## config.mk

```make
export PLATFORM = ihp-sg13g2
export DESIGN_NAME = gray_bin_decoder
export DESIGN_NICKNAME = d
export VERILOG_FILES = /design/src/rtl/gray_pkg.sv /design/src/rtl/gray2bin_comb.sv /design/src/rtl/gray_bin_decoder.sv
export SDC_FILE = /design/constraint.sdc
export NUM_CORES = 1
export LEC_CHECK = 0
export BUFFER_PORTS_ARGS = -buffer_cell sg13g2_buf_2
export CAP_MARGIN = 40
export CELL_PAD_IN_SITES_DETAIL_PLACEMENT = 0
export CELL_PAD_IN_SITES_GLOBAL_PLACEMENT = 1
export CORE_AREA = 25 25 88 91
export DETAILED_ROUTE_END_ITERATION = 8
export DIE_AREA = 0 0 113 116
export GPL_TIMING_DRIVEN = 0
export PLACE_DENSITY_LB_ADDON = 0.1
export SETUP_SLACK_MARGIN = 0.05
export SYNTH_ARGS = -nofsm -noshare
export SYNTH_HDL_FRONTEND = slang
export SYNTH_SLANG_ARGS = --single-unit
export TNS_END_PERCENT = 1
```

## constraint.sdc

```tcl
create_clock -name clk -period 1.27 [get_ports clk]
set_input_delay 0.1905 -clock clk [delete_from_list [all_inputs] [get_ports clk]]
set_output_delay 0.1905 -clock clk [all_outputs]
set_load 0.02 [all_outputs]
```

## src/rtl/gray_pkg.sv

```systemverilog
// Shared types and helpers for the Gray-code receive path.
//
// Contents:
//   GRAY_W        default Gray/binary word width
//   POP_IN_W      widest vector popcount accepts
//   POP_OUT_W     width of the popcount result
//   gray_t/bin_t  default-width word typedefs
//   ctrl_state_e  EMPTY/FULL occupancy of the decoder output register
//   gray2bin      Gray-to-binary conversion of a default-width word
//   popcount      number of set bits in a vector of up to POP_IN_W bits
package gray_pkg;

  localparam int GRAY_W    = 3;
  localparam int POP_IN_W  = 32;
  localparam int POP_OUT_W = 6;

  typedef logic [GRAY_W-1:0] gray_t;
  typedef logic [GRAY_W-1:0] bin_t;

  typedef enum logic {
    CTRL_EMPTY = 1'b0,
    CTRL_FULL  = 1'b1
  } ctrl_state_e;

  function automatic bin_t gray2bin(input gray_t g);
    bin_t b;
    b[GRAY_W-1] = g[GRAY_W-1];
    for (int i = GRAY_W - 2; i >= 0; i--) begin
      b[i] = b[i+1] ^ g[i];
    end
    return b;
  endfunction

  function automatic logic [POP_OUT_W-1:0] popcount(input logic [POP_IN_W-1:0] v);
    logic [POP_OUT_W-1:0] n;
    n = '0;
    for (int i = 0; i < POP_IN_W; i++) begin
      n = n + POP_OUT_W'(v[i]);
    end
    return n;
  endfunction

endpackage

```

## src/rtl/gray2bin_comb.sv

```systemverilog
// Combinational Gray-to-binary decoder, WIDTH-parameterised and reusable.
//
// Ports:
//   gray  in   WIDTH  Gray-coded word, MSB = bit WIDTH-1
//   bin   out  WIDTH  binary equivalent
module gray2bin_comb #(
  parameter int WIDTH = 3
) (
  input  logic [WIDTH-1:0] gray,
  output logic [WIDTH-1:0] bin
);

  // Each binary bit is the XOR of all Gray bits at or above it; writing it
  // as a reduction keeps the decode free of a bit-to-bit feedback chain.
  for (genvar i = 0; i < WIDTH; i++) begin : g_bit
    assign bin[i] = ^gray[WIDTH-1:i];
  end

endmodule

```

## src/rtl/gray_bin_decoder.sv

```systemverilog
// Registered, valid/ready-handshaked Gray-to-binary decoder with an optional
// adjacency checker that flags and counts multi-bit jumps between
// consecutive accepted Gray words.
//
// Build option:
//   GRAY_STEP_CHECK_EN  when defined, the step checker, previous-word
//                       register, first-word flag and saturating error
//                       counter are built; otherwise out_step_err and
//                       err_cnt are tied to zero.
//
// Ports:
//   clk           in   1          rising-edge clock
//   rst_n         in   1          asynchronous active-low reset
//   in_valid      in   1          upstream offers in_gray
//   in_ready      out  1          decoder can accept this cycle
//   in_gray       in   WIDTH      Gray-coded input word
//   out_valid     out  1          out_bin holds a decoded word
//   out_ready     in   1          downstream takes out_bin this cycle
//   out_bin       out  WIDTH      decoded binary word
//   out_step_err  out  1          word is not Gray-adjacent to the previous one
//   err_cnt       out  ERR_CNT_W  saturating step-error count since reset
module gray_bin_decoder
  import gray_pkg::*;
#(
  parameter int WIDTH     = GRAY_W,
  parameter int ERR_CNT_W = 8
) (
  input  logic                 clk,
  input  logic                 rst_n,
  input  logic                 in_valid,
  output logic                 in_ready,
  input  logic [WIDTH-1:0]     in_gray,
  output logic                 out_valid,
  input  logic                 out_ready,
  output logic [WIDTH-1:0]     out_bin,
  output logic                 out_step_err,
  output logic [ERR_CNT_W-1:0] err_cnt
);

  ctrl_state_e      state_q, state_d;
  logic             accept;
  logic [WIDTH-1:0] dec_bin;
  logic [WIDTH-1:0] out_bin_q, out_bin_d;

  gray2bin_comb #(.WIDTH(WIDTH)) u_decode (
    .gray (in_gray),
    .bin  (dec_bin)
  );

  always_ff @(posedge clk or negedge rst_n) begin
    if (!rst_n) begin
      state_q <= CTRL_EMPTY;
    end else begin
      state_q <= state_d;
    end
  end

  // An accept while full replaces the word in place, so the register only
  // empties when downstream takes the word and nothing new arrives.
  always_comb begin
    state_d = state_q;
    case (state_q)
      CTRL_EMPTY: if (accept) state_d = CTRL_FULL;
      CTRL_FULL:  if (!accept && out_ready) state_d = CTRL_EMPTY;
      default:    state_d = CTRL_EMPTY;
    endcase
  end

  // in_ready passes out_ready straight through when full; there is no skid
  // buffer, so a full register can only take a word as the old one leaves.
  always_comb begin
    out_valid = (state_q == CTRL_FULL);
    in_ready  = !out_valid || out_ready;
    accept    = in_valid && in_ready;
  end

  always_comb begin
    out_bin_d = out_bin_q;
    if (accept) begin
      out_bin_d = dec_bin;
    end
  end

  always_ff @(posedge clk or negedge rst_n) begin
    if (!rst_n) begin
      out_bin_q <= '0;
    end else begin
      out_bin_q <= out_bin_d;
    end
  end

  assign out_bin = out_bin_q;

`ifdef GRAY_STEP_CHECK_EN
  logic [WIDTH-1:0]     prev_gray_q, prev_gray_d;
  logic                 first_flag_q, first_flag_d;
  logic                 out_step_err_q, out_step_err_d;
  logic [ERR_CNT_W-1:0] err_cnt_q, err_cnt_d;
  logic [POP_OUT_W-1:0] step_dist;
  logic                 step_err;

  // A repeated word (distance 0) is legal; the very first word after reset
  // has nothing to compare against and is never an error.
  always_comb begin
    step_dist      = popcount(POP_IN_W'(in_gray ^ prev_gray_q));
    step_err       = !first_flag_q && (step_dist >= POP_OUT_W'(2));
    prev_gray_d    = prev_gray_q;
    first_flag_d   = first_flag_q;
    out_step_err_d = out_step_err_q;
    err_cnt_d      = err_cnt_q;
    if (accept) begin
      prev_gray_d    = in_gray;
      first_flag_d   = 1'b0;
      out_step_err_d = step_err;
      if (step_err && (err_cnt_q != '1)) begin
        err_cnt_d = err_cnt_q + ERR_CNT_W'(1);
      end
    end
  end

  always_ff @(posedge clk or negedge rst_n) begin
    if (!rst_n) begin
      prev_gray_q    <= '0;
      first_flag_q   <= 1'b1;
      out_step_err_q <= 1'b0;
      err_cnt_q      <= '0;
    end else begin
      prev_gray_q    <= prev_gray_d;
      first_flag_q   <= first_flag_d;
      out_step_err_q <= out_step_err_d;
      err_cnt_q      <= err_cnt_d;
    end
  end

  assign out_step_err = out_step_err_q;
  assign err_cnt      = err_cnt_q;
`else
  assign out_step_err = 1'b0;
  assign err_cnt      = '0;
`endif

endmodule

```

## Yosys cells after proc, flatten, opt, wreduce, memory -nomap -nowiden

Cells that the tools add are included.

- Multiplexer cells: 3
- Bitwise logic cells: 1
- Reductions and logical operators: 7

Operator list:

| cell | count |
|---|---|
| $reduce_xor A3 Y1 | 1 |
| $logic_and A1 B1 Y1 | 2 |
| $logic_not A1 Y1 | 2 |
| $mux W1 | 2 |
| $pmux W1 S2 | 1 |
| $reduce_xor A2 Y1 | 1 |
| $logic_or A1 B1 Y1 | 1 |
| $not A1 Y1 | 1 |

- Bits in registers: 4
- Input port bits: 7
- Output and inout bits: 14
- Word-level logic and storage cells: 13

## Depth between registers and ports, before layout

Gate-level depths: netlist of the first run.

- Word-level depth: 7
- Gate-level depth with buffers: 3
- Mapped depth without buffers: 3

## Cells and area by module

Synthesis of the first run repeated with hierarchy kept, for this count alone.

- Cells, all modules: 23
- Area, all modules: 393.7 µm²

Modules (own cells, without submodules):

| module | times used | cells an instance | area an instance (µm²) | seq. area each (µm²) |
|---|---|---|---|---|
| gray_bin_decoder | 1 | 20 | 357.4 | 196.0 |
| gray2bin_comb | 1 | 3 | 36.3 | 0.0 |

## Worst setup path after synthesis of the first run

No wires, ideal clock.

- Path type: register -> register
- Start point: register state_q, in the netlist out_valid
- End point: register out_bin_q[0], in the netlist out_bin[0]
- Setup time: 0.122 ns
- Arrival time: 0.588 ns
- Required time: 1.148 ns
- Setup slack: 0.560 ns
- Cell stages (with the launch flop): 4
- Buffers on the path: 0
- Clock period less this slack: 0.710 ns
- Path through: dfrbpq_1 -> nand2b_2 -> nand2_2 -> mux2_1

- Cells in the longest elaborated chain, start to end: 3

RTL lines:

| what | line | RTL |
|---|---|---|
| start: declaration | gray_bin_decoder.sv:40 | `ctrl_state_e state_q, state_d;` |
| start signal: assignment | gray_bin_decoder.sv:54 | `state_q <= state_d;` |
| $logic_not A1 Y1 | gray_bin_decoder.sv:73 | `in_ready = !out_valid \|\| out_ready;` |
| $logic_or A1 B1 Y1 | gray_bin_decoder.sv:73 |  |
| named net in_ready | gray_bin_decoder.sv:31 | `output logic in_ready,` |
| $logic_and A1 B1 Y1 | gray_bin_decoder.sv:74 | `accept = in_valid && in_ready;` |
| end signal: assignment | gray_bin_decoder.sv:88 | `out_bin_q <= out_bin_d;` |
| end: declaration | gray_bin_decoder.sv:43 | `logic [WIDTH-1:0] out_bin_q, out_bin_d;` |

The timed path passes the listed nets, and every way through them passes these cells.
A chain may end at the register's enable or synchronous reset.

## Final worst setup path of the first run

- Start point: register state_q, in the netlist out_valid
- End point: output port in_ready

- Cells in the longest elaborated chain, start to end: 2

RTL lines:

| what | line |
|---|---|
| $logic_not A1 Y1 | gray_bin_decoder.sv:73 |
| $logic_or A1 B1 Y1 | gray_bin_decoder.sv:73 |
| end: declaration | gray_bin_decoder.sv:31 |

Every way passes these cells.

==> results.sh, run 1 <==
export IMPL_tapCellCount=0
export IMPL_regToRegSetupSlack_ps=660
export IMPL_top_level_ports=21
export IMPL_most_common_layout_cells="14 x sg13g2_buf_2, 9 x sg13g2_buf_1, 9 x sg13g2_tielo"
export IMPL_finalWorstPathRequiredPeriod_ps=722
export IMPL_dp_cells=43
export IMPL_num_antenna_cells=0
export IMPL_cellLeakagePower_nw=214
export IMPL_setup_violations_final=0
export IMPL_irDropWorstVdd_mv=0.778
export IMPL_worstSetupEndpointType="output port"
export IMPL_rows=17
export IMPL_detail_route_wirelength_metal2_um=531
export IMPL_drt_iter0_markers=5
export IMPL_mostFrequentLayoutCell="sg13g2_buf_2"
export IMPL_metal4WireLength_um=0
export IMPL_clk_transition_reported_paths_ps=30
export IMPL_max_clock_freq_mhz=1390
export IMPL_fin_hold_ws_ps=242
export IMPL_ys_seq_area_frac=0.495
export IMPL_slew_viol_final=0
export IMPL_drt_first_pass_iters=2
export IMPL_place_congestion=0.501
export IMPL_numCtsBuffers=3
export IMPL_grt_start_max_net_pins=6
export IMPL_slew_headroom=0.952
export IMPL_cts_setup_buffers=0
export IMPL_reg2regPathDepth=3
export IMPL_critPathLaunchType="register"
export IMPL_hold_viol_final=0
export IMPL_synth_seq_cells=4
export IMPL_die_width_um=113
export IMPL_fanout_violations=0
export IMPL_share_of_final_layout_standard_cells_stronger_than_drive_strength_1=0.348
export IMPL_fin_worst_skew_ps=0.449
export IMPL_power_density_mw_per_mm2=597
export IMPL_globalRouteOverflowTotal=0
export IMPL_crit_start="out_valid$_DFF_PN0_"
export IMPL_area_fraction_in_and_or_nand_and_nor_cells_after_synthesis=0.133
export IMPL_crit_path_top_delay_cell="sg13g2_dfrbpq_1"
export IMPL_timing_critical_path_max_delay_family="flip-flops"
export IMPL_syn_to_final_growth_pct=46.8
export IMPL_cp_data_arrival_time_ps=530
export IMPL_worstSkewPairLatency_ps=130
export IMPL_mapped_area_um2=396
export IMPL_rsz0062_at_grt="no"
export IMPL_fp_dieArea_mm2=0.0131
export IMPL_timing_critical_path_fanout_max=5
export IMPL_design_core_area_mm2=0.00401
export IMPL_cts_hold_buf=0
export IMPL_final_core_utilization=0.145
export IMPL_whs_path_depth=2
export IMPL_cts_resized=0
export IMPL_grt_busiest_layer="Metal2"
export IMPL_wire_length_of_the_first_global_routing_pass_um=1500
export IMPL_cp_buffers_inverters=1
export IMPL_tritoncts="done"
export IMPL_remaining_drc_errors=0
export IMPL_finalWirelength_um=1070
export IMPL_root_buffer_cell="sg13g2_buf_2"
export IMPL_crit_cells=2
export IMPL_run_status="finished, final reports clean"
export IMPL_via_count_of_the_first_global_routing_pass=206
export IMPL_antenna_left=0
export IMPL_yosys_mux_area_fraction=0.0917
export IMPL_metal2_usage=0.0309
export IMPL_synth_compound_area_share=0.0229
export IMPL_post_route_setup_slack_ps=548
export IMPL_tightest_slew_ps=120
export IMPL_hold_path_startpoint="in_valid"
export IMPL_global_routing_metal4_resource_utilization=0
export IMPL_htree_levels=1
export IMPL_detailedPlacementHpwl_um=986
export IMPL_timing_critical_path_slowest_cell_delay_ps=190
export IMPL_routedWlPerCell_um=23.2
export IMPL_timing_rr_start="out_valid$_DFF_PN0_"
export IMPL_worst_ep_required_time_ps=1080
export IMPL_grt_total_usage=0.0124
export IMPL_io_buffers=11
export IMPL_final_instance_count_excl_fill=46
export IMPL_largest_family_of_logic_cells_by_synthesized_area="buffers and inverters"
export IMPL_count_of_warnings_emitted_by_yosys=1
export IMPL_synth_xor_area_frac=0.0734
export IMPL_metal3_capacity_usage_during_global_routing=0.0199
export IMPL_dr_total_vias=160
export IMPL_max_cap_viol_count=0
export IMPL_mapped_cells=24
export IMPL_finalCritPeriodShare=0.568
export IMPL_place_ws_ps=544
export IMPL_metal3RoutedLength_um=535
export IMPL_syn_avg_cell_area_um2=16.5
export IMPL_routed_via_density=3.48
export IMPL_design_final_nets=55
export IMPL_synth_lib_cells_used_distinct=11
export IMPL_initial_utilization=0.0986
export IMPL_clock_sink_count=4
export IMPL_deepest_clock_path_buffer_count=2
export IMPL_setup_total_negative_slack_ps=0
export IMPL_worstSetupPathType="register to output port"
export IMPL_min_path_type="input pin to register"
export IMPL_die_h_um=116
export IMPL_crit_chain="nand2b_2 > buf_2"
export IMPL_antenna_found_initial=0
-- worst paths after layout --
check / to
max: in_ready
min: out_valid$_DFF_PN0_
max reg2reg: out_bin[0]$_DFFE_PN0P_
min reg2reg: out_bin[1]$_DFFE_PN0P_
max in group asynchronous: out_bin[0]$_DFFE_PN0P_
min in group asynchronous: out_bin[1]$_DFFE_PN0P_
-- synthesized netlist by cell type, drive strengths merged --
master | count | share of area
a21oi | 1 | 0.023
nand3 | 1 | 0.023
dfrbpq | 4 | 0.50
xnor2 | 2 | 0.073
nor2b | 1 | 0.023
nand2b | 2 | 0.060
mux2 | 2 | 0.092
buf | 9 | 0.17
tielo | 1 | 0.018
nand2 | 1 | 0.028
-- routing by layer --
metal,share of wire,vias up
Metal5,0,-
Metal4,0,0
Metal3,0.50,0
Metal2,0.50,53
Metal1,-,107
-- per-stage QoR --
stage | area [um2] | power (mW)
finish | 581 | 0.347
global route | 581 | 0.367
CTS | 581 | 0.350
detailed placement | 553 | 0.273
global placement | 553 | 0.275
floorplan | 454 | 0.243
-- cells by family (layout without fill, tap and decap cells) --
family          after synthesis  in the layout
flops                         4              4
mux                           2              2
compound gates                1              1
other cells                   1              9
xor+xnor                      2              2
simple gates                  5              5
buf+inv                       9             23
-- sequential cells by signal, indices dropped and copies added (netlist names) --
| name | flops |
|---|---|
| out_valid | 1 |
| out_bin | 3 |
-- area by class of cell --
| cell class | instances | area, um2 |
|---|---|---|
| Timing Repair Buffer | 11 | 99.8 |
| Clock buffer | 3 | 27.2 |
| Multi-Input combinational cell | 10 | 127 |
| Tie cell | 9 | 65.3 |
| Fill cell | 306 | 3430 |
| Sequential cell | 4 | 196 |
| Buffer | 9 | 65.3 |
-- report_power, final --
part / internal, mW / total, mW / switching [mW]
combinational: 0.0332 / 0.0754 / 0.0422
clock: 0.0460 / 0.0754 / 0.0293
sequential: 0.190 / 0.196 / 0.00585
No activity file was read; power rests on OpenSTA's default activity.
==> inputs of run 2 (changes only) <==
--- a/config.mk
+++ b/config.mk
@@ -5,6 +5,7 @@
 export SDC_FILE = /design/constraint.sdc
 export NUM_CORES = 1
 export LEC_CHECK = 0
+export ABC_AREA = 1
 export BUFFER_PORTS_ARGS = -buffer_cell sg13g2_buf_2
 export CAP_MARGIN = 40
 export CELL_PAD_IN_SITES_DETAIL_PLACEMENT = 0
==> constraint.sdc (replaced) <==
create_clock -name clk -period 0.8 [get_ports clk]
set_input_delay 0.12 -clock clk [delete_from_list [all_inputs] [get_ports clk]]
set_output_delay 0.12 -clock clk [all_outputs]
set_load 0.02 [all_outputs]
==> results.sh, run 2 <==
export IMPL_globalRouteOverflowTotal=0
export IMPL_finalCritPeriodShare=0.784
export IMPL_hold_viol_final=0
export IMPL_share_of_final_layout_standard_cells_stronger_than_drive_strength_1=0.316
export IMPL_place_area_um2=586
export IMPL_root_buffer_cell="sg13g2_buf_2"
export IMPL_power_switching_uw=125
export IMPL_critPathLaunchType="register"
export IMPL_p_total_uw=534
export IMPL_antenna_found_initial=0
export IMPL_via_count_of_the_first_global_routing_pass=268
export IMPL_cellLeakagePower_nw=214
export IMPL_clk_transition_reported_paths_ps=30
export IMPL_power_density_mw_per_mm2=871
export IMPL_top_level_ports=21
export IMPL_timing_critical_path_fanout_max=3
export IMPL_slew_headroom=0.960
export IMPL_finalWirelength_um=1210
export IMPL_area_fraction_in_and_or_nand_and_nor_cells_after_synthesis=0.246
export IMPL_rsz0062_at_grt="no"
export IMPL_tritoncts="done"
export IMPL_setup_total_negative_slack_ps=0
export IMPL_multiInputGateArea_um2=123
export IMPL_worstSetupEndpointType="output port"
export IMPL_reg2regPathDepth=5
export IMPL_dr_total_vias=218
export IMPL_largest_family_of_logic_cells_by_synthesized_area="simple AND/OR/NAND/NOR gates"
export IMPL_max_ffs_per_register=3
export IMPL_cts_hold_buf=0
export IMPL_synth_compound_area_share=0.0424
export IMPL_die_h_um=116
export IMPL_r2r_end="out_bin[0]$_DFFE_PN0P_"
export IMPL_rows=17
export IMPL_die_width_um=113
export IMPL_netSwitchingFraction=0.235
export IMPL_combinational_group_share_of_total_power=0.201
export IMPL_tapCellCount=0
export IMPL_syn_avg_cell_area_um2=12.2
export IMPL_irDropWorstVdd_mv=2.23
export IMPL_cts_resized=0
export IMPL_max_cap_viol_count=0
export IMPL_grt_start_max_net_pins=7
export IMPL_remaining_drc_errors=0
export IMPL_crit_chain="nand2_2 > buf_2"
export IMPL_most_common_layout_cells="14 x sg13g2_buf_2, 9 x sg13g2_nand2_1, 9 x sg13g2_buf_1, 9 x sg13g2_tielo"
export IMPL_synth_area_leader_cell="sg13g2_dfrbpq_1"
export IMPL_detailedPlacementHpwl_um=1070
export IMPL_dp_cells=54
export IMPL_power_sequential_fraction=0.568
export IMPL_mostFrequentLayoutCell="sg13g2_buf_2"
export IMPL_yosys_mux_area_fraction=0
export IMPL_hold_path_end="out_valid$_DFF_PN0_"
export IMPL_whs_path_depth=3
export IMPL_place_congestion=0.504
export IMPL_routed_via_density=3.82
export IMPL_setup_violations_final=0
export IMPL_numCtsBuffers=3
export IMPL_finalWorstPathRequiredPeriod_ps=628
export IMPL_mapped_cells=35
export IMPL_htree_levels=1
export IMPL_worstSkewPairLatency_ps=130
export IMPL_synth_lib_cells_used_distinct=9
export IMPL_fp_dieArea_mm2=0.0131
export IMPL_power_share_clock=0.231
export IMPL_num_antenna_cells=0
export IMPL_initial_utilization=0.107
export IMPL_syn_to_final_growth_pct=43.2
export IMPL_slew_viol_final=0
export IMPL_hold_path_startpoint="in_valid"
export IMPL_count_of_warnings_emitted_by_yosys=1
export IMPL_synth_ff_type="sg13g2_dfrbpq_1"
export IMPL_worstSetupPathType="register to output port"
export IMPL_max_clock_freq_mhz=1590
export IMPL_synth_top_cells_by_area="sg13g2_dfrbpq_1 46%, sg13g2_buf_1 15%, sg13g2_nand2_1 15%"
export IMPL_cp_buffers_inverters=1
export IMPL_finalInstanceArea_um2=613
export IMPL_wire_length_of_the_first_global_routing_pass_um=1810
export IMPL_cts_setup_buffers=0
export IMPL_final_instance_count_excl_fill=57
export IMPL_fanout_violations=0
export IMPL_worst_ep_required_time_ps=680
export IMPL_final_fill_count=297
export IMPL_area_sequential_um2=196
export IMPL_power_report_internal_total_uw=409
export IMPL_drt_first_pass_iters=2
export IMPL_timing_critical_path_max_delay_family="flip-flops"
export IMPL_cp_data_arrival_time_ps=510
export IMPL_synth_seq_cells=4
export IMPL_fin_worst_skew_ps=0.175
export IMPL_grt_total_usage=0.0144
export IMPL_ys_seq_area_frac=0.458
export IMPL_netlist_top_cells_count="9 x sg13g2_buf_1, 9 x sg13g2_nand2_1, 4 x sg13g2_dfrbpq_1, 4 x sg13g2_inv_1"
export IMPL_timing_critical_path_slowest_cell_delay_ps=190
export IMPL_antenna_left=0
export IMPL_crit_path_top_delay_cell="sg13g2_dfrbpq_1"
export IMPL_io_buffers=11
export IMPL_synthDominantCellAreaShare=0.458
export IMPL_mapped_area_um2=428
export IMPL_drt_iter0_markers=14
export IMPL_routedWlPerCell_um=21.2
export IMPL_deepest_clock_path_buffer_count=2
export IMPL_design_final_nets=66
export IMPL_synth_xor_area_frac=0
export IMPL_run_status="finished, final reports clean"
export IMPL_design_core_area_mm2=0.00401
export IMPL_clock_sink_count=4
export IMPL_min_path_type="input pin to register"
export IMPL_tightest_slew_ps=101
export IMPL_timing_rr_start="out_valid$_DFF_PN0_"
export IMPL_regToRegSetupSlack_ps=180
-- run 2: cell types whose count changed after synthesis, moves of 2 or more --
cell,previous run,this run
sg13g2_inv_2,0,2
sg13g2_mux2_1,2,0
sg13g2_xnor2_1,2,0
sg13g2_nand2_1,0,9
sg13g2_inv_1,0,4
sg13g2_o21ai_1,0,2
-- run 2: cells by family after synthesis --
logic type	after synthesis
buf+inv	15
simple gates	13
flops	4
compound gates	2
other cells	1
-- run 2: power by group through the flow --
stage	clock (mW)	combinational [mW]	sequential, mW
global placement	0	0.107	0.307
CTS	0.129	0.108	0.304
global route	0.147	0.123	0.306
detailed placement	0	0.107	0.306
floorplan	0	0.0511	0.319
finish	0.123	0.107	0.304
-- run 2: worst max-delay path by stage --
stage / end / start / slack [ps] / depth (start not counted)
2_1_floorplan: out_bin[0]$_DFFE_PN0P_ / out_valid$_DFF_PN0_ / 150 / 5
3_3_place_gp: out_bin[0]$_DFFE_PN0P_ / out_ready / 150 / 7
3_5_place_dp: out_bin[0]$_DFFE_PN0P_ / out_ready / 150 / 7
4_1_cts: out_bin[0]$_DFFE_PN0P_ / out_valid$_DFF_PN0_ / 160 / 5
5_1_grt: out_bin[0]$_DFFE_PN0P_ / out_valid$_DFF_PN0_ / 110 / 5
6_report: in_ready / out_valid$_DFF_PN0_ / 170 / 2
-- run 2: per-stage QoR --
step                setup slack (ps)  utilization  hold WS (ps)
finish                           172        0.153           156
global route                     105        0.153           168
CTS                              157        0.153           154
detailed placement               151        0.146           281
global placement                 147        0.146           287
floorplan                        146            -           217
-- run 2: per-layer routing --
layer	part of all wire	routed length, um	global-route usage	vias up
Metal4	0	0	0	0
Metal5	0	0	0	-
Metal1	-	-	-	132
Metal2	0.35	421	0.0214	86
Metal3	0.65	788	0.0344	0
-- run 2: layout make-up --
type / count / area share
Clock buffer: 3 / 0.0444
Timing Repair Buffer: 11 / 0.163
Inverter: 6 / 0.0592
Sequential cell: 4 / 0.320
Multi-Input combinational cell: 15 / 0.201
Tie cell: 9 / 0.107
Buffer: 9 / 0.107
-- run 2: worst reg2reg max path, stage by stage (launching register included) --
cell	delay, ps
sg13g2_dfrbpq_1	180
sg13g2_nand2_2	50
sg13g2_nand2_2	100
sg13g2_inv_2	40
sg13g2_nand3_1	90
sg13g2_nand2_1	40
